===== src/rtl/hazard_ctrl.sv =====
// Hazard/sequencing controller for a 5-stage MIPS pipeline: load-use stall,
// branch flush, registered EX forwarding selects and a halt/drain FSM.
module hazard_ctrl #(
  parameter int unsigned DRAIN_CYCLES = 3,
  parameter int unsigned REG_W        = 5
) (
  input  logic             clk,
  input  logic             rst,
  input  logic [REG_W-1:0] IdRs,
  input  logic [REG_W-1:0] IdRt,
  input  logic             IdReadRs,
  input  logic             IdReadRt,
  input  logic [REG_W-1:0] IdWriteReg,
  input  logic             IdRegWrite,
  input  logic             IdMemRead,
  input  logic             IdHalt,
  input  logic             ExTaken,
  input  logic             Go,
  output logic             PcWrite,
  output logic             IfIdWrite,
  output logic             IfIdFlush,
  output logic             IdExBubble,
  output logic [1:0]       ForwardA,
  output logic [1:0]       ForwardB,
  output logic             Halted
);

  localparam int unsigned CNT_W = (DRAIN_CYCLES > 1) ? $clog2(DRAIN_CYCLES) : 1;

  typedef enum logic [1:0] {
    S_RUN   = 2'd0,
    S_DRAIN = 2'd1,
    S_HALT  = 2'd2
  } state_e;

  state_e             state_q, state_d;
  logic [CNT_W-1:0]   cnt_q, cnt_d;

  logic               ex_wr_q, ex_load_q, mem_wr_q, wb_wr_q;
  logic [REG_W-1:0]   ex_dst_q, mem_dst_q, wb_dst_q;
  logic [1:0]         fwd_a_q, fwd_b_q;

  logic               ex_hit_rs, ex_hit_rt, mem_hit_rs, mem_hit_rt, lu;
  logic [1:0]         fwd_a_c, fwd_b_c;

  // Operand matches against the shadow pipeline; $0 and non-writers never match.
  assign ex_hit_rs  = IdReadRs && ex_wr_q  && (ex_dst_q  != '0) && (ex_dst_q  == IdRs);
  assign ex_hit_rt  = IdReadRt && ex_wr_q  && (ex_dst_q  != '0) && (ex_dst_q  == IdRt);
  assign mem_hit_rs = IdReadRs && mem_wr_q && (mem_dst_q != '0) && (mem_dst_q == IdRs);
  assign mem_hit_rt = IdReadRt && mem_wr_q && (mem_dst_q != '0) && (mem_dst_q == IdRt);
  assign lu         = ex_load_q && (ex_hit_rs || ex_hit_rt);

  assign fwd_a_c = (ex_hit_rs && !ex_load_q) ? 2'd1 : (mem_hit_rs ? 2'd2 : 2'd0);
  assign fwd_b_c = (ex_hit_rt && !ex_load_q) ? 2'd1 : (mem_hit_rt ? 2'd2 : 2'd0);

  assign ForwardA = fwd_a_q;
  assign ForwardB = fwd_b_q;
  assign Halted   = (state_q == S_HALT);

  // Next-state and pipeline control.
  always_comb begin
    state_d    = state_q;
    cnt_d      = cnt_q;
    PcWrite    = 1'b1;
    IfIdWrite  = 1'b1;
    IfIdFlush  = 1'b0;
    IdExBubble = 1'b0;
    unique case (state_q)
      S_RUN: begin
        if (ExTaken) begin
          IfIdFlush  = 1'b1;
          IdExBubble = 1'b1;
        end else if (lu) begin
          PcWrite    = 1'b0;
          IfIdWrite  = 1'b0;
          IdExBubble = 1'b1;
        end else if (IdHalt) begin
          state_d = S_DRAIN;
          cnt_d   = '0;
        end
      end
      S_DRAIN: begin
        PcWrite    = 1'b0;
        IfIdWrite  = 1'b0;
        IdExBubble = 1'b1;
        cnt_d      = cnt_q + CNT_W'(1);
        if (cnt_q == CNT_W'(DRAIN_CYCLES - 1)) begin
          state_d = S_HALT;
        end
      end
      S_HALT: begin
        PcWrite    = 1'b0;
        IfIdWrite  = 1'b0;
        IdExBubble = 1'b1;
        if (Go) begin
          IfIdFlush = 1'b1;
          state_d   = S_RUN;
        end
      end
      default: begin
        state_d = S_RUN;
      end
    endcase
  end

  // State, drain counter, shadow destinations and registered forward selects.
  always_ff @(posedge clk) begin
    if (rst) begin
      state_q   <= S_RUN;
      cnt_q     <= '0;
      ex_wr_q   <= 1'b0;
      ex_dst_q  <= '0;
      ex_load_q <= 1'b0;
      mem_wr_q  <= 1'b0;
      mem_dst_q <= '0;
      wb_wr_q   <= 1'b0;
      wb_dst_q  <= '0;
      fwd_a_q   <= 2'd0;
      fwd_b_q   <= 2'd0;
    end else begin
      state_q   <= state_d;
      cnt_q     <= cnt_d;
      ex_wr_q   <= IdExBubble ? 1'b0 : IdRegWrite;
      ex_dst_q  <= IdExBubble ? '0   : IdWriteReg;
      ex_load_q <= IdExBubble ? 1'b0 : IdMemRead;
      mem_wr_q  <= ex_wr_q;
      mem_dst_q <= ex_dst_q;
      wb_wr_q   <= mem_wr_q;
      wb_dst_q  <= mem_dst_q;
      fwd_a_q   <= IdExBubble ? 2'd0 : fwd_a_c;
      fwd_b_q   <= IdExBubble ? 2'd0 : fwd_b_c;
    end
  end

  // WB shadow is kept for completeness; the register file resolves WB hazards.
  logic wb_unused;
  assign wb_unused = wb_wr_q ^ (^wb_dst_q);

endmodule


===== config.mk =====
export PLATFORM = ihp-sg13g2
export DESIGN_NAME = hazard_ctrl
export DESIGN_NICKNAME = d
export VERILOG_FILES = /design/src/rtl/hazard_ctrl.sv
export SDC_FILE = /design/constraint.sdc
export NUM_CORES = 1
export LEC_CHECK = 0
export BUFFER_PORTS_ARGS = -buffer_cell sg13g2_buf_2
export CAP_MARGIN = 25
export CORE_MARGIN = 20
export CORE_UTILIZATION = 40
export CTS_BUF_LIST = sg13g2_buf_2
export DETAILED_ROUTE_END_ITERATION = 7
export SETUP_SLACK_MARGIN = 0.02
export SYNTH_ARGS = -nofsm -noshare
export SYNTH_HDL_FRONTEND = slang
export SYNTH_SLANG_ARGS = --single-unit

===== constraint.sdc =====
create_clock -name clk -period 2.58 [get_ports clk]
set_input_delay 0.258 -clock clk [delete_from_list [all_inputs] [get_ports clk]]
set_output_delay 0.258 -clock clk [all_outputs]
set_load 0.05 [all_outputs]

==> out/summary.txt, run 1 <==
CTS tree - built
WP depth - 6
Share of post-route cells with drive strength above 1 - 20.7%
Final Max Tran Viols - 0
Hold_buf cts - 0
Area grow syn2layout - 22.3%
Vias - 932
Metal3 routed WL - 1.45 mm
Fin Setup TNS - 0 ns
Post-cts sizing count - 0
Final Skew - 0.00634 ns
Final wirelength - 3.85 mm
Wl on Metal2 - 2.36 mm
Routability cong. - 0.510
Multi-input gate area - 1020 µm²
Core area - 4960 µm²
Syn avg cell area - 16.1 µm²
Die span in x - 113 µm
Antenna-violating nets left - 0
Total power - 642 µW
Worst IR Drop VDD - 3.25 mV
Unique masters post-synth - 25
Largest net degree at the start of global routing - 9
Antenna diode count - 0
Remaining DRCs - 0
Worst-Skew Late Latency - 0.20 ns
PnR worst setup slack - 1.04 ns
Number of max-cap violations - 0
Status - complete, no violations
Top delay family on crit path - simple AND/OR/NAND/NOR gates
Seq/Total Area, Yosys - 47.7%
Row cnt - 18
Drt wl/cell - 19.9 µm
Hold Crit Class - in -> reg
Num Clock Sinks - 21
RSZ-0062 raised after global routing - false
H-tree depth - 2
Synth Instances - 134
Worst-Margin Slew - 0.249 ns
Num tapcells - 0
Placed instance area - 2580 µm²
Number of global-route vias before repair - 1045
DRT iter0 DRCs - 51
# Post-CTS Setup Buffers - 0
Post-Syn Area - 2160 µm²
Clock tree buffer depth - 2
Worst Setup Start Kind - flop
Largest stage delay, worst path - 0.23 ns
Synth Flop Type - dfrbpq_1
Leak Pwr - 151 nW
Root Driver - buf_2
Wire length of the first global-routing pass - 6.11 mm
Starting density of the core - 43.5%
Die height - 113 µm
Reg2reg end - ex_dst_q[0]$_SDFF_PP0_
Finished Cell Area - 2640 µm²
Worst hold endpoint - ex_dst_q[2]$_SDFF_PP0_
CP max FO - 4
Hold depth - 3
Buf/Inv on CP - 1
Pins over their fanout limit - 0
Layout Utilization - 53.1%
Final setup violation count - 0
Final period util - 59.8%
Filler Cell Count - 306
YS warnings - 1
Most used cell, CP - a22oi_1
Setup CP Type - reg -> out
CP max stage cell - dfrbpq_1
Initial antenna violation count - 0
Worst r2r src - ex_dst_q[1]$_SDFF_PP0_
Hold path startpoint - IdWriteReg[2]
Post-placement setup slack - 1.13 ns
Reg2reg setup slack - 1.28 ns
Worst-path clk slew - 0.06 ns
Metal4 wire length - 31 µm
Reg area - 1030 µm²
Slew margin rel. - 90.1%
FF-to-FF path depth - 6
Commonest non-fill, non-tap cell in the layout - buf_2
Max Fclk - 0.648 GHz
Die ar. - 12900 µm²
Via/cell ratio - 4.83
Critical Path Sink Type - output pin
IO buf count - 32
DRT Pass-1 Iters - 4
Ports - 33
Arr. time, crit path - 1.29 ns
Total GRT Usage - 4.44%
Nets - 216
Worst Path Required - 2.32 ns
Most frequent cells in the layout - buf_2, dfrbpq_1, tiehi
CTS Buf Count - 5
Flops & latches, synth - 21
Final hold viol count - 0
Crit path cell chain - xor2_1 > nor4_2 > a22oi_1 > nand2b_1 > a22oi_1 > buf_2
Post-DP HPWL - 3.25 mm
Global route overflow - 0
Post-layout min period - 1.54 ns
Pwr Density - 243 nW/µm²
layer usage:
layer	part of all wire (%)	vias up	GRT usage (%)
Metal5	0	-	0
Metal4	0.81	0	0
Metal3	38	8	6.53
Metal2	61	373	11.9
Metal1	-	551	-
state kept, by name, indices dropped and copies added (netlist names):
signal	count
ForwardA	2
ForwardB	2
cnt_q	2
ex_dst_q	5
ex_load_q	1
ex_wr_q	1
mem_dst_q	5
mem_wr_q	1
state_q	2
metrics by stage:
stage | hold slack [ns] | instances
6_report | 0.202 | 193
5_1_grt | 0.180 | 193
4_1_cts | 0.194 | 193
3_5_place_dp | 0.270 | 185
3_3_place_gp | 0.263 | 185
2_1_floorplan | 0.254 | 154
worst min-delay path: stages:
cell and delay (ns):
buf_2 0.06, inv_1 0.03, nor2_1 0.03
final cells by class:
type	instances	area share, %
clock buffers	5	1.72
clock inverters	3	0.619
inverters	11	2.27
multi-input cells	96	38.5
flip-flops and latches	21	39.0
tie cells	21	5.78
repair buffers	36	12.1
synth_stat cells, types with 4 or more instances:
cell type,instances,area share [%]
xnor2_1,4,2.7
dfrbpq_1,21,48
o21ai_1,8,3.4
a21oi_1,4,1.7
nor4_1,5,2.5
xor2_1,16,11
nand3_1,5,2.1
nand2_1,5,1.7
inv_1,11,2.8
nor2b_1,11,4.6
nor2_1,15,5.0
nand2b_1,4,1.7
worst max-delay path by stage:
stage / slack [ns] / to / startpoint
final: 1.04 / IdExBubble / ex_dst_q[1]$_SDFF_PP0_
after CTS: 1.03 / IdExBubble / ex_dst_q[3]$_SDFF_PP0_
after detailed placement: 1.13 / IdExBubble / IdRs[4]
after global placement: 1.17 / IdExBubble / IdRs[4]
after floorplan: 1.05 / PcWrite / ex_dst_q[4]$_SDFF_PP0_
after global routing: 0.92 / IdExBubble / ex_dst_q[4]$_SDFF_PP0_
kinds of logic after synthesis:
family	Yosys count	share of synthesized area [%]
and+or+nand+nor	60	26.5
DFF	21	47.7
xor gates and xnor gates	20	13.5
AOI/OAI and AO/OA	16	7.14
buffers and inverters	16	4.88
other	1	0.336
power by group:
| part | internal [mW] | total [mW] | switching [mW] |
|---|---|---|---|
| registers | 0.449 | 0.456 | 0.00659 |
| logic | 0.0325 | 0.0744 | 0.0418 |
| clock network | 0.0422 | 0.112 | 0.0698 |
Power figures use the tool's default switching activity.
==> inputs of run 2 (changes only) <==
--- a/config.mk
+++ b/config.mk
@@ -5,6 +5,7 @@
 export SDC_FILE = /design/constraint.sdc
 export NUM_CORES = 1
 export LEC_CHECK = 0
+export ABC_AREA = 1
 export BUFFER_PORTS_ARGS = -buffer_cell sg13g2_buf_2
 export CAP_MARGIN = 25
 export CORE_MARGIN = 20
==> constraint.sdc (replaced) <==
create_clock -name clk -period 1.61 [get_ports clk]
set_input_delay 0.161 -clock clk [delete_from_list [all_inputs] [get_ports clk]]
set_output_delay 0.161 -clock clk [all_outputs]
set_load 0.05 [all_outputs]
==> out/summary.txt, run 2 <==
Drt wl/cell - 20.0 µm (+0.34%)
Final wirelength - 4.32 mm (+12%)
Worst Setup Start Kind - flop
Compound-Gate Fraction of Synth Area - 6.73% (-0.42 points)
Arr. time, crit path - 1.22 ns (-0.07 ns)
Largest net degree at the start of global routing - 9 (unchanged)
DRT Pass-1 Iters - 4 (unchanged)
Top delay family on crit path - simple AND/OR/NAND/NOR gates
Buf/Inv on CP - 1 (unchanged)
Max Fclk - 0.725 GHz
Die ar. - 13300 µm² (+3.2%)
Initial antenna violation count - 0 (unchanged)
Starting density of the core - 42.1% (-1.4 points)
Status - complete, no violations
Hold Crit Class - in -> reg
Pwr Density - 617 nW/µm² (+150%)
Routability cong. - 0.518 (+1.7%)
Total GRT Usage - 4.79% (+0.35 points)
Leak Pwr - 174 nW (+15%)
Post-synthesis xor/xnor area fraction - 6.41% (-7.0 points)
Flops & latches, synth - 21 (unchanged)
Top Registers - ex_dst_q (5), mem_dst_q (5)
Yosys top cell area share - 45.4% (-2.3 points)
Die height - 115 µm (+1.6%)
Seq/Total Area, Yosys - 45.4% (-2.3 points)
Area grow syn2layout - 21.0%
Unique masters post-synth - 24 (-4.0%)
CTS Buf Count - 5 (unchanged)
Worst Path Required - 1.45 ns (-0.87 ns)
Final Max Tran Viols - 0 (unchanged)
Vias - 1099 (+18%)
Synth top area cells - dfrbpq_1, nand2_1, nor2_1
Row cnt - 19 (+1)
Cell with the most instances after synthesis - nand2_1
Post-placement setup slack - 0.304 ns (-0.828 ns)
Share of post-route cells with drive strength above 1 - 28.2% (+7.5 points)
Die span in x - 115 µm (+1.6%)
Remaining DRCs - 0 (unchanged)
H-tree depth - 2 (unchanged)
Simple-Gate Fraction of Synth Area - 34.5% (+8.0 points)
Root Driver - buf_2
Post-synthesis mux area share - 0% (unchanged)
Synth area leader - dfrbpq_1
Setup CP Type - reg -> out
CP max FO - 5 (+1)
Crit path cell chain - xnor2_1 > nand2_1 > nor2_1 > nand2_2 > nand2_2 > nand2_2 > nor3_1 > nor2b_1 > buf_2
IO buf count - 32 (unchanged)
Post-layout min period - 1.38 ns
Largest stage delay, worst path - 0.26 ns (+0.03 ns)
Hold_buf cts - 0 (unchanged)
Wire length of the first global-routing pass - 7.00 mm (+15%)
Antenna diode count - 0 (unchanged)
CP max stage cell - dfrbpq_1
Final setup violation count - 0 (unchanged)
Via/cell ratio - 5.09 (+5.4%)
Commonest non-fill, non-tap cell in the layout - buf_2
Syn avg cell area - 14.4 µm² (-10%)
Number of max-cap violations - 0 (unchanged)
Final hold viol count - 0 (unchanged)
YS warnings - 1 (unchanged)
Fin Setup TNS - 0 ns (unchanged)
Largest family of logic cells by synthesized area - simple AND/OR/NAND/NOR gates
Most used cell, CP - nand2_2
Synth Instances - 157 (+17%)
Final period util - 85.6%
Pins over their fanout limit - 0 (unchanged)
CTS tree - built
# Post-CTS Setup Buffers - 0 (unchanged)
Critical Path Sink Type - output pin
Post-cts sizing count - 0 (unchanged)
Synth top cells by count - nand2_1, dfrbpq_1, nor2_1, inv_1, nor2b_2
Worst IR Drop VDD - 5.76 mV (+77%)
Worst-path clk slew - 0.06 ns (about the same)
Ports - 33 (unchanged)
Post-DP HPWL - 3.63 mm (+12%)
Post-Syn Area - 2260 µm² (+5.0%)
DRT iter0 DRCs - 54 (+5.9%)
RSZ-0062 raised after global routing - false
Reg2reg setup slack - 0.32 ns (-0.96 ns)
Nets - 239 (+11%)
Core area - 5380 µm² (+8.3%)
Synth Flop Type - dfrbpq_1
Clock tree buffer depth - 2 (unchanged)
Worst-Margin Slew - 0.199 ns (-0.0497 ns)
PnR worst setup slack - 0.231 ns (-0.805 ns)
Global route overflow - 0 (unchanged)
Worst-Skew Late Latency - 0.19 ns (about the same)
Most frequent cells in the layout - buf_2, nand2_1, dfrbpq_1, tiehi, nor2_1
Num Clock Sinks - 21 (unchanged)
Number of global-route vias before repair - 1182 (+13%)
Final Skew - 0.00542 ns (-0.000916 ns)
Antenna-violating nets left - 0 (unchanged)
Num tapcells - 0 (unchanged)
Slew margin rel. - 92.1% (+2.0 points)
run 2: changes by cell type in the layout (fill, tap and decap cells not counted), sizes merged, moves of 4 or more:
cell / delta
inv: +9
nand2: +26
nand4: +4
nor2: +7
nor2b: +4
nor4: -7
o21ai: -4
xnor2: +4
xor2: -14
run 2: report_power, final:
part / internal [mW] / total [mW] / switching (mW)
combinational: 0.214 / 0.605 / 0.391
sequential: 0.838 / 0.904 / 0.0663
clock: 0.0677 / 0.180 / 0.112
total: 1.12 / 1.69 / 0.570
run 2: logic make-up after synthesis:
logic type / after synthesis
other: 1
AOI/OAI and AO/OA: 15
and+or+nand+nor: 88
buffers and inverters: 22
xor gates and xnor gates: 10
DFF: 21
run 2: final timing paths:
check,end,startpoint,cells after the start
worst max-delay path,IfIdWrite,ex_dst_q[3]$_SDFF_PP0_,9
worst min-delay path,ex_dst_q[3]$_SDFF_PP0_,IdWriteReg[3],2
worst max register to register,ex_wr_q$_SDFF_PP0_,ex_dst_q[1]$_SDFF_PP0_,12
worst min register to register,mem_wr_q$_SDFF_PP0_,ex_wr_q$_SDFF_PP0_,1
run 2: layout make-up:
class                           instances  area [µm²]
Clock inverter                          3        16.3
Inverter                               20         120
Fill cell                             328        2640
Clock buffer                            5        45.4
Tie cell                               21         152
Multi-Input combinational cell        113        1080
Timing Repair Buffer                   33         299
Sequential cell                        21        1030
run 2: through the flow:
| stage | hold slack, ns | cells | power [mW] | area, µm² | util (%) |
|---|---|---|---|---|---|
| finish | 0.123 | 216 | 1.69 | 2740 | 50.9 |
| CTS | 0.112 | 216 | 1.70 | 2740 | 50.9 |
| global route | 0.0932 | 216 | 1.78 | 2740 | 50.9 |
| floorplan | 0.214 | 177 | 1.38 | 2410 | - |
| detailed placement | 0.291 | 208 | 1.52 | 2680 | 49.8 |
| global placement | 0.288 | 208 | 1.51 | 2680 | 49.8 |
run 2: layer usage:
layer | GRT usage (%) | up-vias | wire length [µm]
Metal5 | 0 | - | 0
Metal2 | 11.8 | 461 | 2310
Metal3 | 7.85 | 26 | 1870
Metal4 | 0 | 0 | 139
Metal1 | - | 612 | -
==> inputs of run 3 (changes only) <==
--- a/config.mk
+++ b/config.mk
@@ -12,6 +12,7 @@
 export CORE_UTILIZATION = 40
 export CTS_BUF_LIST = sg13g2_buf_2
 export DETAILED_ROUTE_END_ITERATION = 7
+export MAX_ROUTING_LAYER = Metal4
 export SETUP_SLACK_MARGIN = 0.02
 export SYNTH_ARGS = -nofsm -noshare
 export SYNTH_HDL_FRONTEND = slang
==> out/summary.txt, run 3 (same netlist as run 2, synthesis figures left out) <==
CTS tree - built
Die height - 115 µm (unchanged)
PnR worst setup slack - 0.234 ns (+0.00251 ns)
Final period util - 85.5% (-0.16 points)
Status - complete, no violations
Worst Setup Start Kind - flop
Final wirelength - 4.31 mm (-0.16%)
DRT Pass-1 Iters - 4 (unchanged)
Worst Path Required - 1.45 ns (about the same)
Row cnt - 19 (unchanged)
Commonest non-fill, non-tap cell in the layout - buf_2
Hold_buf cts - 0 (unchanged)
Antenna diode count - 0 (unchanged)
Crit path cell chain - xnor2_1 > nand2_1 > nor2_1 > nand2_2 > nand2_2 > nand2_2 > nor3_1 > nor2b_1 > buf_2
Reg area - 1030 µm² (unchanged)
Worst-Margin Slew - 0.202 ns (+0.00272 ns)
Pins over their fanout limit - 0 (unchanged)
Setup CP Type - reg -> out
Final hold viol count - 0 (unchanged)
Number of global-route vias before repair - 1187 (+0.42%)
Most used cell, CP - nand2_2
Post-cts sizing count - 0 (unchanged)
Filler Cell Count - 328 (unchanged)
Largest net degree at the start of global routing - 9 (unchanged)
CTS Buf Count - 5 (unchanged)
Via/cell ratio - 5.05 (-0.82%)
Nets - 239 (unchanged)
Ports - 33 (unchanged)
Leak Pwr - 174 nW (unchanged)
Critical Path Sink Type - output pin
Hold Crit Class - in -> reg
Post-placement setup slack - 0.304 ns (unchanged)
DRT iter0 DRCs - 55 (+1.9%)
# Post-CTS Setup Buffers - 0 (unchanged)
IO buf count - 32 (unchanged)
Initial antenna violation count - 0 (unchanged)
Multi-input gate area - 1080 µm² (unchanged)
Max Fclk - 0.727 GHz (+0.18%)
Top Registers - ex_dst_q (5), mem_dst_q (5)
CP max stage cell - dfrbpq_1
Root Driver - buf_2
Pwr Density - 617 nW/µm² (+0.11%)
Slew margin rel. - 92.0% (-0.11 points)
Core area - 5380 µm² (unchanged)
Fin Setup TNS - 0 ns (unchanged)
Worst IR Drop VDD - 5.75 mV (-0.11%)
Final setup violation count - 0 (unchanged)
Arr. time, crit path - 1.22 ns (about the same)
CP max FO - 5 (unchanged)
RSZ-0062 raised after global routing - false
Worst-Skew Late Latency - 0.20 ns (about the same)
Drt wl/cell - 20.0 µm (-0.16%)
Most frequent cells in the layout - buf_2, nand2_1, dfrbpq_1, tiehi, nor2_1
Global route overflow - 0 (unchanged)
Worst-path clk slew - 0.06 ns (about the same)
Total GRT Usage - 6.69% (+1.9 points)
Clock tree buffer depth - 2 (unchanged)
Antenna-violating nets left - 0 (unchanged)
Starting density of the core - 42.1% (unchanged)
Share of post-route cells with drive strength above 1 - 28.2% (unchanged)
Final Skew - 0.00546 ns (+0.0000375 ns)
Remaining DRCs - 0 (unchanged)
Num Clock Sinks - 21 (unchanged)
H-tree depth - 2 (unchanged)
Largest stage delay, worst path - 0.26 ns (about the same)
Buf/Inv on CP - 1 (unchanged)
Die ar. - 13300 µm² (unchanged)
Wire length of the first global-routing pass - 7.01 mm (+0.20%)
Post-layout min period - 1.38 ns (-0.00251 ns)
Routability cong. - 0.642 (+24%)
Die span in x - 115 µm (unchanged)
Num tapcells - 0 (unchanged)
Final Max Tran Viols - 0 (unchanged)
Vias - 1090 (-0.82%)
Area grow syn2layout - 21.0% (unchanged)
Number of max-cap violations - 0 (unchanged)
Top delay family on crit path - simple AND/OR/NAND/NOR gates
Post-DP HPWL - 3.63 mm (unchanged)
[run 3: final cells by class]
class                           count  area share (%)
Clock buffer                        5            1.66
Clock inverter                      3           0.596
Multi-Input combinational cell    113            39.3
Inverter                           20            4.37
Tie cell                           21            5.56
Sequential cell                    21            37.5
Timing Repair Buffer               33            10.9
[run 3: metrics by stage]
stage | utilization, % | instance area, µm² | hold slack (ns) | instances | power [mW]
floorplan | - | 2410 | 0.214 | 177 | 1.38
finish | 50.9 | 2740 | 0.120 | 216 | 1.69
global placement | 49.8 | 2680 | 0.288 | 208 | 1.51
global route | 50.9 | 2740 | 0.0931 | 216 | 1.78
detailed placement | 49.8 | 2680 | 0.291 | 208 | 1.52
CTS | 50.9 | 2740 | 0.112 | 216 | 1.70
[run 3: worst paths after layout]
kind | start | end | slack [ns] | cells after the start
worst min register to register | ex_wr_q$_SDFF_PP0_ | mem_wr_q$_SDFF_PP0_ | 0.30 | 1
worst max register to register | ex_dst_q[1]$_SDFF_PP0_ | ex_dst_q[2]$_SDFF_PP0_ | 0.32 | 12
worst max-delay path | ex_dst_q[3]$_SDFF_PP0_ | IfIdWrite | 0.23 | 9
worst min-delay path | IdWriteReg[3] | ex_dst_q[3]$_SDFF_PP0_ | 0.12 | 2
[run 3: layer usage]
metal	GRT usage [%]	wire length [µm]
Metal5	-	0
Metal4	0	98
Metal3	7.82	1860
Metal2	11.9	2360
[run 3: power breakdown]
group | switching, mW | total (mW) | internal (mW)
clock network | 0.113 | 0.180 | 0.0676
registers | 0.0669 | 0.905 | 0.838
logic | 0.392 | 0.606 | 0.214
total | 0.572 | 1.69 | 1.12
